**src/rtl/codificador_instrucoes.sv**
```systemverilog
// Instruction encoder and program loader for the unicycle MIPS datapath.
// Packs field bundles into 32-bit words and streams them into instruction memory.
module codificador_instrucoes #(
    parameter int          ADDR_W    = 8,
    parameter int unsigned BASE_ADDR = 0
) (
    input  logic              clk,
    input  logic              reset,
    input  logic              inicio,
    input  logic              fim,
    input  logic              in_valido,
    output logic              in_pronto,
    input  logic [2:0]        classe,
    input  logic [1:0]        sub_op,
    input  logic [4:0]        rs,
    input  logic [4:0]        rt,
    input  logic [4:0]        rd,
    input  logic [4:0]        shamt,
    input  logic [5:0]        funct,
    input  logic [15:0]       imm,
    input  logic [25:0]       alvo,
    output logic              mem_we,
    output logic [ADDR_W-1:0] mem_addr,
    output logic [31:0]       mem_dado,
    output logic              ocupado,
    output logic              concluido,
    output logic              erro,
    output logic              cheio,
    output logic [ADDR_W:0]   contagem
);

    localparam logic [ADDR_W-1:0] BASE = BASE_ADDR[ADDR_W-1:0];

    typedef enum logic [1:0] {
        OCIOSO,
        CARGA,
        ESCRITA,
        CONCLUIDO
    } estado_t;

    estado_t           estado;
    estado_t           estadoProx;
    logic              fimLatch;
    logic [5:0]        opArit;
    logic [31:0]       palavra;
    logic              classeValida;
    logic [ADDR_W-1:0] memAddr;

    always_comb begin
        opArit = 6'b001000;
        unique case (sub_op)
            2'd0: opArit = 6'b001000;
            2'd1: opArit = 6'b001100;
            2'd2: opArit = 6'b001101;
            2'd3: opArit = 6'b001110;
        endcase
    end

    always_comb begin
        palavra      = '0;
        classeValida = 1'b1;
        unique case (classe)
            3'd0:    palavra = {6'b000000, rs, rt, rd, shamt, funct};
            3'd1:    palavra = {opArit, rs, rt, imm};
            3'd2:    palavra = {6'b100011, rs, rt, imm};
            3'd3:    palavra = {6'b101011, rs, rt, imm};
            3'd4:    palavra = {6'b000100, rs, rt, imm};
            3'd5:    palavra = {6'b000010, alvo};
            default: classeValida = 1'b0;
        endcase
    end

    always_comb begin
        estadoProx = estado;
        unique case (estado)
            OCIOSO, CONCLUIDO: begin
                if (inicio) estadoProx = CARGA;
            end
            CARGA: begin
                if (in_valido && classeValida) estadoProx = ESCRITA;
                else if (fim)                  estadoProx = CONCLUIDO;
            end
            ESCRITA: begin
                // a full memory ends the program even without fim
                if (memAddr == '1 || fimLatch || fim) estadoProx = CONCLUIDO;
                else                                  estadoProx = CARGA;
            end
            default: estadoProx = OCIOSO;
        endcase
    end

    always_ff @(posedge clk) begin
        if (reset) estado <= OCIOSO;
        else       estado <= estadoProx;
    end

    always_ff @(posedge clk) begin
        if (reset) begin
            memAddr  <= BASE;
            mem_dado <= '0;
            contagem <= '0;
            erro     <= 1'b0;
            cheio    <= 1'b0;
            fimLatch <= 1'b0;
        end else begin
            unique case (estado)
                OCIOSO, CONCLUIDO: begin
                    if (inicio) begin
                        memAddr  <= BASE;
                        contagem <= '0;
                        erro     <= 1'b0;
                        cheio    <= 1'b0;
                        fimLatch <= 1'b0;
                    end
                end
                CARGA: begin
                    if (in_valido) begin
                        if (classeValida) begin
                            mem_dado <= palavra;
                            fimLatch <= fim;
                        end else begin
                            erro <= 1'b1;
                        end
                    end
                end
                ESCRITA: begin
                    contagem <= contagem + 1'b1;
                    fimLatch <= fimLatch | fim;
                    if (memAddr == '1) cheio   <= 1'b1;
                    else               memAddr <= memAddr + 1'b1;
                end
                default: ;
            endcase
        end
    end

    assign mem_addr  = memAddr;
    assign in_pronto = (estado == CARGA);
    assign mem_we    = (estado == ESCRITA);
    assign ocupado   = (estado == CARGA) || (estado == ESCRITA);
    assign concluido = (estado == CONCLUIDO);

endmodule

```
**config.mk**
```make
export PLATFORM = asap7
export DESIGN_NAME = codificador_instrucoes
export DESIGN_NICKNAME = d
export VERILOG_FILES = /design/src/rtl/codificador_instrucoes.sv
export SDC_FILE = /design/constraint.sdc
export NUM_CORES = 1
export LEC_CHECK = 0
export BUFFER_PORTS_ARGS = -buffer_cell BUFx4_ASAP7_75t_R
export CAP_MARGIN = 20
export CORE_MARGIN = 3
export CORE_UTILIZATION = 50
export CORNER = BC
export DETAILED_ROUTE_END_ITERATION = 8
export GPL_ROUTABILITY_DRIVEN = 0
export PLACE_DENSITY = 0.82
export SETUP_SLACK_MARGIN = 40.0
export SLEW_MARGIN = 20
export SYNTH_ARGS = -nofsm -noshare
export SYNTH_HDL_FRONTEND = slang
export SYNTH_SLANG_ARGS = --single-unit
```
**constraint.sdc**
```tcl
# times in ps, capacitances in fF
create_clock -name clk -period 285 [get_ports clk]
set_clock_uncertainty 20 [all_clocks]
set_input_delay 71.25 -clock clk [delete_from_list [all_inputs] [get_ports clk]]
set_output_delay 71.25 -clock clk [all_outputs]
set_load 3 [all_outputs]
```
==> impl_results.md, run 1 <==
- Final hold viol count: 0
- Number of diodes added for antenna fixing: 0
- Sequence of cells on the critical path: BUFx6f -> XOR2x2 -> BUFx6f
- Number of slew-limit violations in the final report: 0
- Slew headroom: 0.755
- Count of H-tree levels built during CTS: 2
- Overall fraction of global-route tracks in use: 0.0674
- Maximum single-stage delay on the critical path: 53 ps
- Die Span Y: 15.1 um
- Top_reg_cell synth: DFFHQNx1_ASAP7_75t_R
- Outcome: finished, final reports clean
- Post-synthesis average cell area: 0.127 um^2
- Reg-to-reg critical path endpoint: mem_addr[5]$_SDFFE_PP0P_
- Unique masters post-synth: 32
- Initial DRC Count: 137
- Crit Reg-Reg Startpoint: estado[0]$_SDFFE_PP0P_
- R2r setup slk: 59 ps
- Wire length of the first global-routing pass: 1960 um
- CTS Hold Bufs: 0
- DR DRC count: 0
- Post-synth design cell area: 41.5 um^2
- Total grt overflow: 0
- Setup repair after global routing missed its margin: yes
- Max stage delay cell, worst path: DFFHQNx2_ASAP7_75t_R
- Most frequent cells in the layout: BUFx4_ASAP7_75t_R, INVx1_ASAP7_75t_R, DFFHQNx1_ASAP7_75t_R
- CTS Buffer Depth: 2
- Total of buffers placed on input and output ports: 131
- Class of the most critical setup path: reg -> out
- Most common library cell in the layout ignoring fill and taps: BUFx4_ASAP7_75t_R
- Count of non-filler cells in the finished layout: 522
- Highest net fanout along the worst path: 4
- Pin count of the biggest net entering global routing: 44
- Number of endpoints failing setup at the final stage: 0
- Min-Delay Path Class: reg -> reg
- Cell depth of the worst flop-to-flop path: 6
- Number of nets with antenna violations after routing: 0
- TritonCTS sink count: 53
- Async S/R FF share, synth: 0
- WHS Path Cells: 1
- Critical path required time: 194 ps
- Synthesis-to-finish area growth: 39.9%
- Final worst-path setup slack: 34.5 ps
- Vias per Instance: 7.05
- Total wire length after detailed routing: 1300 um
- Number of buffers added by the clock tree synthesis step: 5
- Cell count after placement: 504
- Arrival time of data at the critical path endpoint: 159 ps
- Fin Setup TNS: 0 ps
- YS warnings: 1
- Cell count after synthesis: 327
- Share of layout cells above drive strength 1: 0.548
- Net count, final: 535
- I/O pin count: 133
- TritonCTS clock tree: done
- Floorplan die width: 15.1 um
- Register area share after synthesis: 0.373
- Clock latency on the worst-skew pair: 43 ps
- Worst-Margin Slew: 78.4 ps
- HP Start: mem_dado[31]$_SDFFE_PP0P_
- CP Launch Type: flip-flop
- Sum of net half-perimeters after detailed placement: 1060 um
- Maximum vdd drop: 5.23 mV
- Highest clock rate: 3990 MHz
- DIE AREA: 228 um^2
- Portion of the clock cycle consumed by the worst path in the final layout: 0.879
- Filler cell count: 418
- Clk pin slew, worst setup/hold paths: 37 ps
- Via count of the routed design: 3682
- Origin of the worst setup path: estado[0]$_SDFFE_PP0P_
- Max Cap Viol: 0
- DRT Pass-1 Iters: 4
- Cell at the root of the clock tree: BUFx2_ASAP7_75t_R
- Setup slack at placement: 32.5 ps
- Post-route core utilization: 0.740
- Most frequent cell on the critical path: BUFx6f_ASAP7_75t_R
- Number of cell rows: 32
- Drt wl/cell: 2.50 um
- Destination of the worst hold path: mem_dado[31]$_SDFFE_PP0P_
- Min Clock Period, post-route: 250 ps
- Critical path endpoint category: output port
- Pwr per Cell Area: 12700 nW/um^2
- Synthesized flop and latch total: 53
- Initial cell density of the core: 0.529
- Net count after synthesis: 405
- Placeable Area: 78.4 um^2
- Static leakage: 38.8 nW
- Number of global-route vias before repair: 3622
## where the power goes
group	total, mW	switching, mW	internal [mW]	leakage, nW
registers	0.310	0.00704	0.303	8.77
clock network	0.217	0.0942	0.122	1.17
logic	0.209	0.0929	0.116	28.8
## synthesized netlist by cell type (6+ instances only)
master                count  area, um^2
AND2x2_ASAP7_75t_R        8       0.700
AND3x1_ASAP7_75t_R       17        1.49
AO221x1_ASAP7_75t_R      11        1.60
AO222x2_ASAP7_75t_R      16        2.80
AOI211x1_ASAP7_75t_R      8        1.40
BUFx2_ASAP7_75t_R        17        1.24
DFFHQNx1_ASAP7_75t_R     53        15.5
INVx1_ASAP7_75t_R        62        2.71
NAND2x1_ASAP7_75t_R       6       0.525
NOR2x1_ASAP7_75t_R        6       0.525
OA211x2_ASAP7_75t_R      15        1.75
OA21x2_ASAP7_75t_R       43        4.39
OAI21x1_ASAP7_75t_R       7       0.816
OR3x1_ASAP7_75t_R        12        1.05
OR4x1_ASAP7_75t_R         8       0.816
## how the worst max path moves through the flow
stage                                           end  slack (ps)  cells after the start
after global routing                        ocupado          29                      3
final                                       ocupado          35                      3
after detailed placement  mem_dado[20]$_SDFFE_PP0P_          33                      5
after CTS                                   ocupado          33                      3
after floorplan           mem_dado[19]$_SDFFE_PP0P_          57                      6
after global placement    mem_dado[22]$_SDFFE_PP0P_          35                      5
## flip-flops by register name, summed over array words and instances, names as in the netlist
name      flops
mem_dado     31
contagem      9
mem_addr      8
estado        2
cheio         1
erro          1
fimLatch      1
## cell type report
class | instances | area, um^2 | area share
tie | 1 | 0.0437 | 0.000755
timing repair buffer | 147 | 15.2 | 0.262
sequential | 53 | 15.5 | 0.267
clock buffer | 8 | 1.31 | 0.0226
tap | 64 | 1.87 | 0.0322
multi-input combinational | 185 | 21.2 | 0.366
inverter | 64 | 2.89 | 0.0498
## repair_timing
item,CTS,global route
setup buffers,7,3
setup endpoints to repair,3,4
resized for setup,11,6
pin swaps,1,3
## layer usage
| layer | routed length [um] | GRT usage | up-vias |
|---|---|---|---|
| M2 | 381 | 0.112 | 1908 |
| M4 | 234 | 0.0577 | 78 |
| M5 | 142 | 0.0471 | 2 |
| M3 | 545 | 0.119 | 266 |
| M1 | - | - | 1428 |
| M7 | 0 | 0 | - |
| M6 | 0 | 0 | 0 |
## cells by family (layout without fill, tap and decap cells)
logic type / Yosys count / after routing / synth area share
AO/OA/AOI/OAI: 112 / 112 / 0.341
flip-flops: 53 / 53 / 0.373
AND/OR/NAND/NOR: 72 / 72 / 0.164
XOR/XNOR: 1 / 1 / 0.00387
other: 1 / 1 / 0.00106
buffers and inverters: 88 / 219 / 0.117
## critical path: cells and delay by family, from the launching register on
kind	cells	cell delay, ps
xor+xnor	1	29
flops	1	53
buf+inv	2	32
## through the flow
step | hold slack (ps) | total power [mW] | cell area (um^2)
CTS | 23.3 | 0.732 | 57.5
global route | 23.9 | 0.752 | 58.0
detailed placement | 20.7 | 0.514 | 55.3
global placement | 20.8 | 0.513 | 55.3
finish | 23.4 | 0.736 | 58.0
floorplan | 19.2 | 0.440 | 41.5
Power figures use the tool's default switching activity.
==> inputs of run 2 (changes only) <==
--- a/config.mk
+++ b/config.mk
@@ -5,14 +5,14 @@
 export SDC_FILE = /design/constraint.sdc
 export NUM_CORES = 1
 export LEC_CHECK = 0
-export BUFFER_PORTS_ARGS = -buffer_cell BUFx4_ASAP7_75t_R
 export CAP_MARGIN = 20
 export CORE_MARGIN = 3
-export CORE_UTILIZATION = 50
+export CORE_UTILIZATION = 63
 export CORNER = BC
 export DETAILED_ROUTE_END_ITERATION = 8
+export DONT_BUFFER_PORTS = 1
 export GPL_ROUTABILITY_DRIVEN = 0
-export PLACE_DENSITY = 0.82
+export PLACE_DENSITY = 0.81
 export SETUP_SLACK_MARGIN = 40.0
 export SLEW_MARGIN = 20
 export SYNTH_ARGS = -nofsm -noshare
==> impl_results.md, run 2 (synthesized netlist as in run 1, its figures left out) <==
- Worst-Margin Slew: 83.3 ps
- I/O pin count: 133
- TritonCTS clock tree: done
- Net count, final: 399
- Number of endpoints failing setup at the final stage: 0
- Most common library cell in the layout ignoring fill and taps: INVx1_ASAP7_75t_R
- Sum of net half-perimeters after detailed placement: 918 um
- Design internal power: 0.421 mW
- Total grt overflow: 0
- CP Launch Type: flip-flop
- Number of diodes added for antenna fixing: 0
- Pin count of the biggest net entering global routing: 34
- Wire length of the first global-routing pass: 1610 um
- Number of buffers added by the clock tree synthesis step: 5
- Combinational Power Share: 0.216
- Number of slew-limit violations in the final report: 0
- DRT Pass-1 Iters: 4
- Most frequent cells in the layout: INVx1_ASAP7_75t_R, DFFHQNx1_ASAP7_75t_R, OA21x2_ASAP7_75t_R
- Critical path required time: 194 ps
- Number of cell rows: 29
- Overall fraction of global-route tracks in use: 0.0661
- Clk pin slew, worst setup/hold paths: 34 ps
- Outcome: finished, final reports clean
- Portion of the clock cycle consumed by the worst path in the final layout: 0.851
- Reg power frac: 0.525
- Cell at the root of the clock tree: BUFx2_ASAP7_75t_R
- Drt wl/cell: 2.99 um
- Setup repair after global routing missed its margin: yes
- Class of the most critical setup path: reg -> out
- Switching power summed over all nets: 0.170 mW
- Arrival time of data at the critical path endpoint: 151 ps
- Count of H-tree levels built during CTS: 2
- Number of nets with antenna violations after routing: 0
- Maximum vdd drop: 3.86 mV
- DIE AREA: 199 um^2
- Switching Fraction: 0.287
- Number of global-route vias before repair: 2835
- Register containing the most flip-flops in the final layout: mem_dado
- Slew headroom: 0.740
- CTS Buffer Depth: 2
- TritonCTS sink count: 53
- Share of layout cells above drive strength 1: 0.351
- Pwr per Cell Area: 13700 nW/um^2
- Total wire length after detailed routing: 1140 um
- Min-Delay Path Class: in -> reg
- Placeable Area: 63.0 um^2
- Min Clock Period, post-route: 243 ps
- Highest clock rate: 4120 MHz
- Synthesis-to-finish area growth: 3.73%
- Die Span Y: 14.1 um
- Fin Setup TNS: 0 ps
- Tot Pwr: 0.590 mW
- Post-route worst hold slack: 1.35 ps
- Floorplan die width: 14.1 um
- Instance area at placement: 41.5 um^2
- Post-route core utilization: 0.682
- Via count of the routed design: 3080
- Clock share of power: 0.259
- Flip-flop count of the largest register after layout: 31
- Vias per Instance: 8.11
- Total of buffers placed on input and output ports: 0
- Max Cap Viol: 0
- Final hold viol count: 0
- Static leakage: 25.6 nW
- Clock latency on the worst-skew pair: 42 ps
- DR DRC count: 0
- Critical path endpoint category: output port
- Final non-filler cell area: 43.0 um^2
- Initial cell density of the core: 0.658
- Highest net fanout along the worst path: 6
- Initial DRC Count: 103
run 2: area by class of cell:
type | count | area, um^2
multi-input cells | 185 | 21.2
fillers | 330 | 20.0
flip-flops and latches | 53 | 15.5
inverters | 64 | 2.86
well taps | 58 | 1.69
repair buffers | 11 | 0.933
clock buffers | 8 | 0.831
tie cells | 1 | 0.0437
run 2: power by group through the flow:
stage / sequential, mW / combinational [mW] / clock (mW)
after floorplan: 0.319 / 0.122 / 0
after global routing: 0.311 / 0.134 / 0.162
final: 0.310 / 0.127 / 0.153
after global placement: 0.322 / 0.119 / 0
after CTS: 0.310 / 0.125 / 0.154
after detailed placement: 0.322 / 0.120 / 0
run 2: what timing repair did:
item                                    CTS  global route
endpoints found under the setup margin    3             2
hold endpoints to repair                  1             4
pin swaps                                 0             1
hold buffers                              1             1
resized for setup                         3             2
setup buffers                             3             2
run 2: critical path: stages (launching register included):
cell and delay, ps:
DFFHQNx2_ASAP7_75t_R 58, BUFx3_ASAP7_75t_R 19, XOR2x2_ASAP7_75t_R 32
run 2: worst paths after layout:
check | endpoint | slack (ps) | cells after the start | start
hold / removal | mem_dado[31]$_SDFFE_PP0P_ | 1 | 1 | reset
hold reg to reg | mem_dado[31]$_SDFFE_PP0P_ | 22 | 1 | mem_dado[31]$_SDFFE_PP0P_
setup / recovery | ocupado | 42 | 2 | estado[0]$_SDFFE_PP0P_
setup reg to reg | mem_addr[5]$_SDFFE_PP0P_ | 60 | 5 | estado[0]$_SDFFE_PP0P_
run 2: metal layers:
metal	wire [um]	GRT usage
M2	334	0.113
M3	426	0.103
M4	243	0.0717
M5	132	0.0454
M6	0	0
M7	0	0
run 2: per-stage QoR:
stage | setup WS [ps] | cells
finish | 42.3 | 380
global route | 36.8 | 380
CTS | 41.2 | 377
detailed placement | 44.0 | 365
global placement | 45.8 | 365
floorplan | 56.9 | 327
==> inputs of run 3 (changes only) <==
--- a/config.mk
+++ b/config.mk
@@ -6,7 +6,7 @@
 export NUM_CORES = 1
 export LEC_CHECK = 0
 export CAP_MARGIN = 20
-export CORE_MARGIN = 3
+export CORE_MARGIN = 2
 export CORE_UTILIZATION = 63
 export CORNER = BC
 export DETAILED_ROUTE_END_ITERATION = 8
==> impl_results.md, run 3 (synthesized netlist as in run 1, its figures left out) <==
- Outcome: finished, final reports clean
- TritonCTS clock tree: done
- Clk pin slew, worst setup/hold paths: 33 ps
- Floorplan die width: 12.1 um
- Max Cap Viol: 0
- Highest net fanout along the worst path: 10
- Final non-filler cell area: 42.7 um^2
- Cell depth of the worst flop-to-flop path: 5
- Count of H-tree levels built during CTS: 2
- Number of diodes added for antenna fixing: 0
- R2r setup slk: 64 ps
- Vias per Instance: 8.12
- Filler cell count: 324
- Worst-Margin Slew: 80.7 ps
- TritonCTS sink count: 53
- Clock latency on the worst-skew pair: 41 ps
- Net count, final: 398
- Die Span Y: 12.1 um
- Sum of net half-perimeters after detailed placement: 784 um
- Final hold viol count: 0
- Portion of the clock cycle consumed by the worst path in the final layout: 0.846
- Combinational Power Share: 0.222
- Most frequent cells in the layout: INVx1_ASAP7_75t_R, DFFHQNx1_ASAP7_75t_R, OA21x2_ASAP7_75t_R
- Initial cell density of the core: 0.658
- Tot Pwr: 0.568 mW
- Setup repair after global routing missed its margin: yes
- Static leakage: 25.4 nW
- Crit Reg-Reg Startpoint: estado[0]$_SDFFE_PP0P_
- Flip-flop count of the largest register after layout: 31
- Min Clock Period, post-route: 241 ps
- Arrival time of data at the critical path endpoint: 150 ps
- Destination of the worst hold path: mem_addr[7]$_SDFFE_PP0P_
- CP Launch Type: flip-flop
- Area of the multi-input gates: 21.2 um^2
- Clock share of power: 0.232
- DR DRC count: 0
- Via count of the routed design: 3063
- Total of buffers placed on input and output ports: 0
- Placeable Area: 63.0 um^2
- Drt wl/cell: 2.67 um
- CTS Buffer Depth: 2
- Count of non-filler cells in the finished layout: 377
- Initial DRC Count: 131
- Switching power summed over all nets: 0.165 mW
- Highest clock rate: 4150 MHz
- Design internal power: 0.403 mW
- Pin count of the biggest net entering global routing: 27
- Share of layout cells above drive strength 1: 0.348
- WHS Path Cells: 1
- Number of endpoints failing setup at the final stage: 0
- Reg-to-reg critical path endpoint: mem_dado[29]$_SDFFE_PP0P_
- I/O pin count: 133
- Cell at the root of the clock tree: BUFx2_ASAP7_75t_R
- DIE AREA: 147 um^2
- Cell count after placement: 365
- Pwr per Cell Area: 13300 nW/um^2
- Most common library cell in the layout ignoring fill and taps: INVx1_ASAP7_75t_R
- Overall fraction of global-route tracks in use: 0.0786
- Switching Fraction: 0.290
- DRT Pass-1 Iters: 4
- Maximum vdd drop: 3.45 mV
- Number of global-route vias before repair: 2779
- Number of slew-limit violations in the final report: 0
- Critical path required time: 194 ps
- Min-Delay Path Class: in -> reg
- Slew headroom: 0.748
- HP Start: reset
- Total wire length after detailed routing: 1010 um
- Register containing the most flip-flops in the final layout: mem_dado
- Critical path endpoint category: output port
- Reg power frac: 0.546
- Wire length of the first global-routing pass: 1490 um
- Total grt overflow: 0
- Class of the most critical setup path: reg -> out
- Number of nets with antenna violations after routing: 0
- Fin Setup TNS: 0 ps
- Number of buffers added by the clock tree synthesis step: 5
- Instance area at placement: 41.5 um^2
- Synthesis-to-finish area growth: 3.06%
- Number of cell rows: 29
- Sequential cell area: 15.5 um^2
run 3: cell types whose count changed in the layout (fill, tap and decap cells not counted), sizes merged:
| cell | change |
|---|---|
| BUF | -3 |
run 3: layer usage:
layer | global-route usage | routed length, um | up-vias
M1 | - | - | 1152
M2 | 0.157 | 338 | 1566
M3 | 0.140 | 413 | 263
M4 | 0.0588 | 176 | 82
M5 | 0.0333 | 79 | 0
M6 | 0 | 0 | 0
M7 | 0 | 0 | -
run 3: power by group through the flow:
| stage | Sequential [mW] | Clock (mW) | Combinational, mW |
|---|---|---|---|
| 3_3_place_gp | 0.322 | 0 | 0.119 |
| 5_1_grt | 0.311 | 0.140 | 0.132 |
| 6_report | 0.310 | 0.131 | 0.126 |
| 3_5_place_dp | 0.322 | 0 | 0.119 |
| 2_1_floorplan | 0.319 | 0 | 0.122 |
| 4_1_cts | 0.310 | 0.132 | 0.125 |
run 3: final cells by class:
type / count / share of cell area
clock buffer: 6 / 0.0140
multi-input combinational: 185 / 0.495
sequential: 53 / 0.362
inverter: 64 / 0.0669
tap: 58 / 0.0396
timing repair buffer: 10 / 0.0208
tie: 1 / 0.00102
run 3: what timing repair did:
item | CTS | global route
endpoints found under the hold margin | 1 | 3
hold buffers | 1 | 2
setup buffers | 3 | 0
gates resized for setup | 3 | 2
endpoints found under the setup margin | 2 | 2
run 3: worst max-delay path, stage by stage (launching register included):
cell and delay [ps]:
DFFHQNx2_ASAP7_75t_R 49, INVx2_ASAP7_75t_R 17, NAND2x2_ASAP7_75t_R 24, INVx3_ASAP7_75t_R 16
run 3: worst max path at each step:
stage / from / endpoint / depth (start not counted)
after global routing: estado[1]$_SDFFE_PP0P_ / mem_we / 3
after CTS: estado[1]$_SDFFE_PP0P_ / mem_we / 3
after detailed placement: classe[2] / mem_dado[29]$_SDFFE_PP0P_ / 5
after floorplan: classe[2] / mem_dado[19]$_SDFFE_PP0P_ / 6
final: estado[1]$_SDFFE_PP0P_ / mem_we / 3
after global placement: classe[2] / mem_dado[29]$_SDFFE_PP0P_ / 5
run 3: per-stage QoR:
step,hold slack [ps],util,worst slack [ps]
global placement,20.1,0.659,49.5
detailed placement,19.9,0.659,49.7
finish,2.61,0.678,43.8
CTS,0.236,0.675,41.8
global route,0.163,0.678,38.6
floorplan,19.2,-,56.9
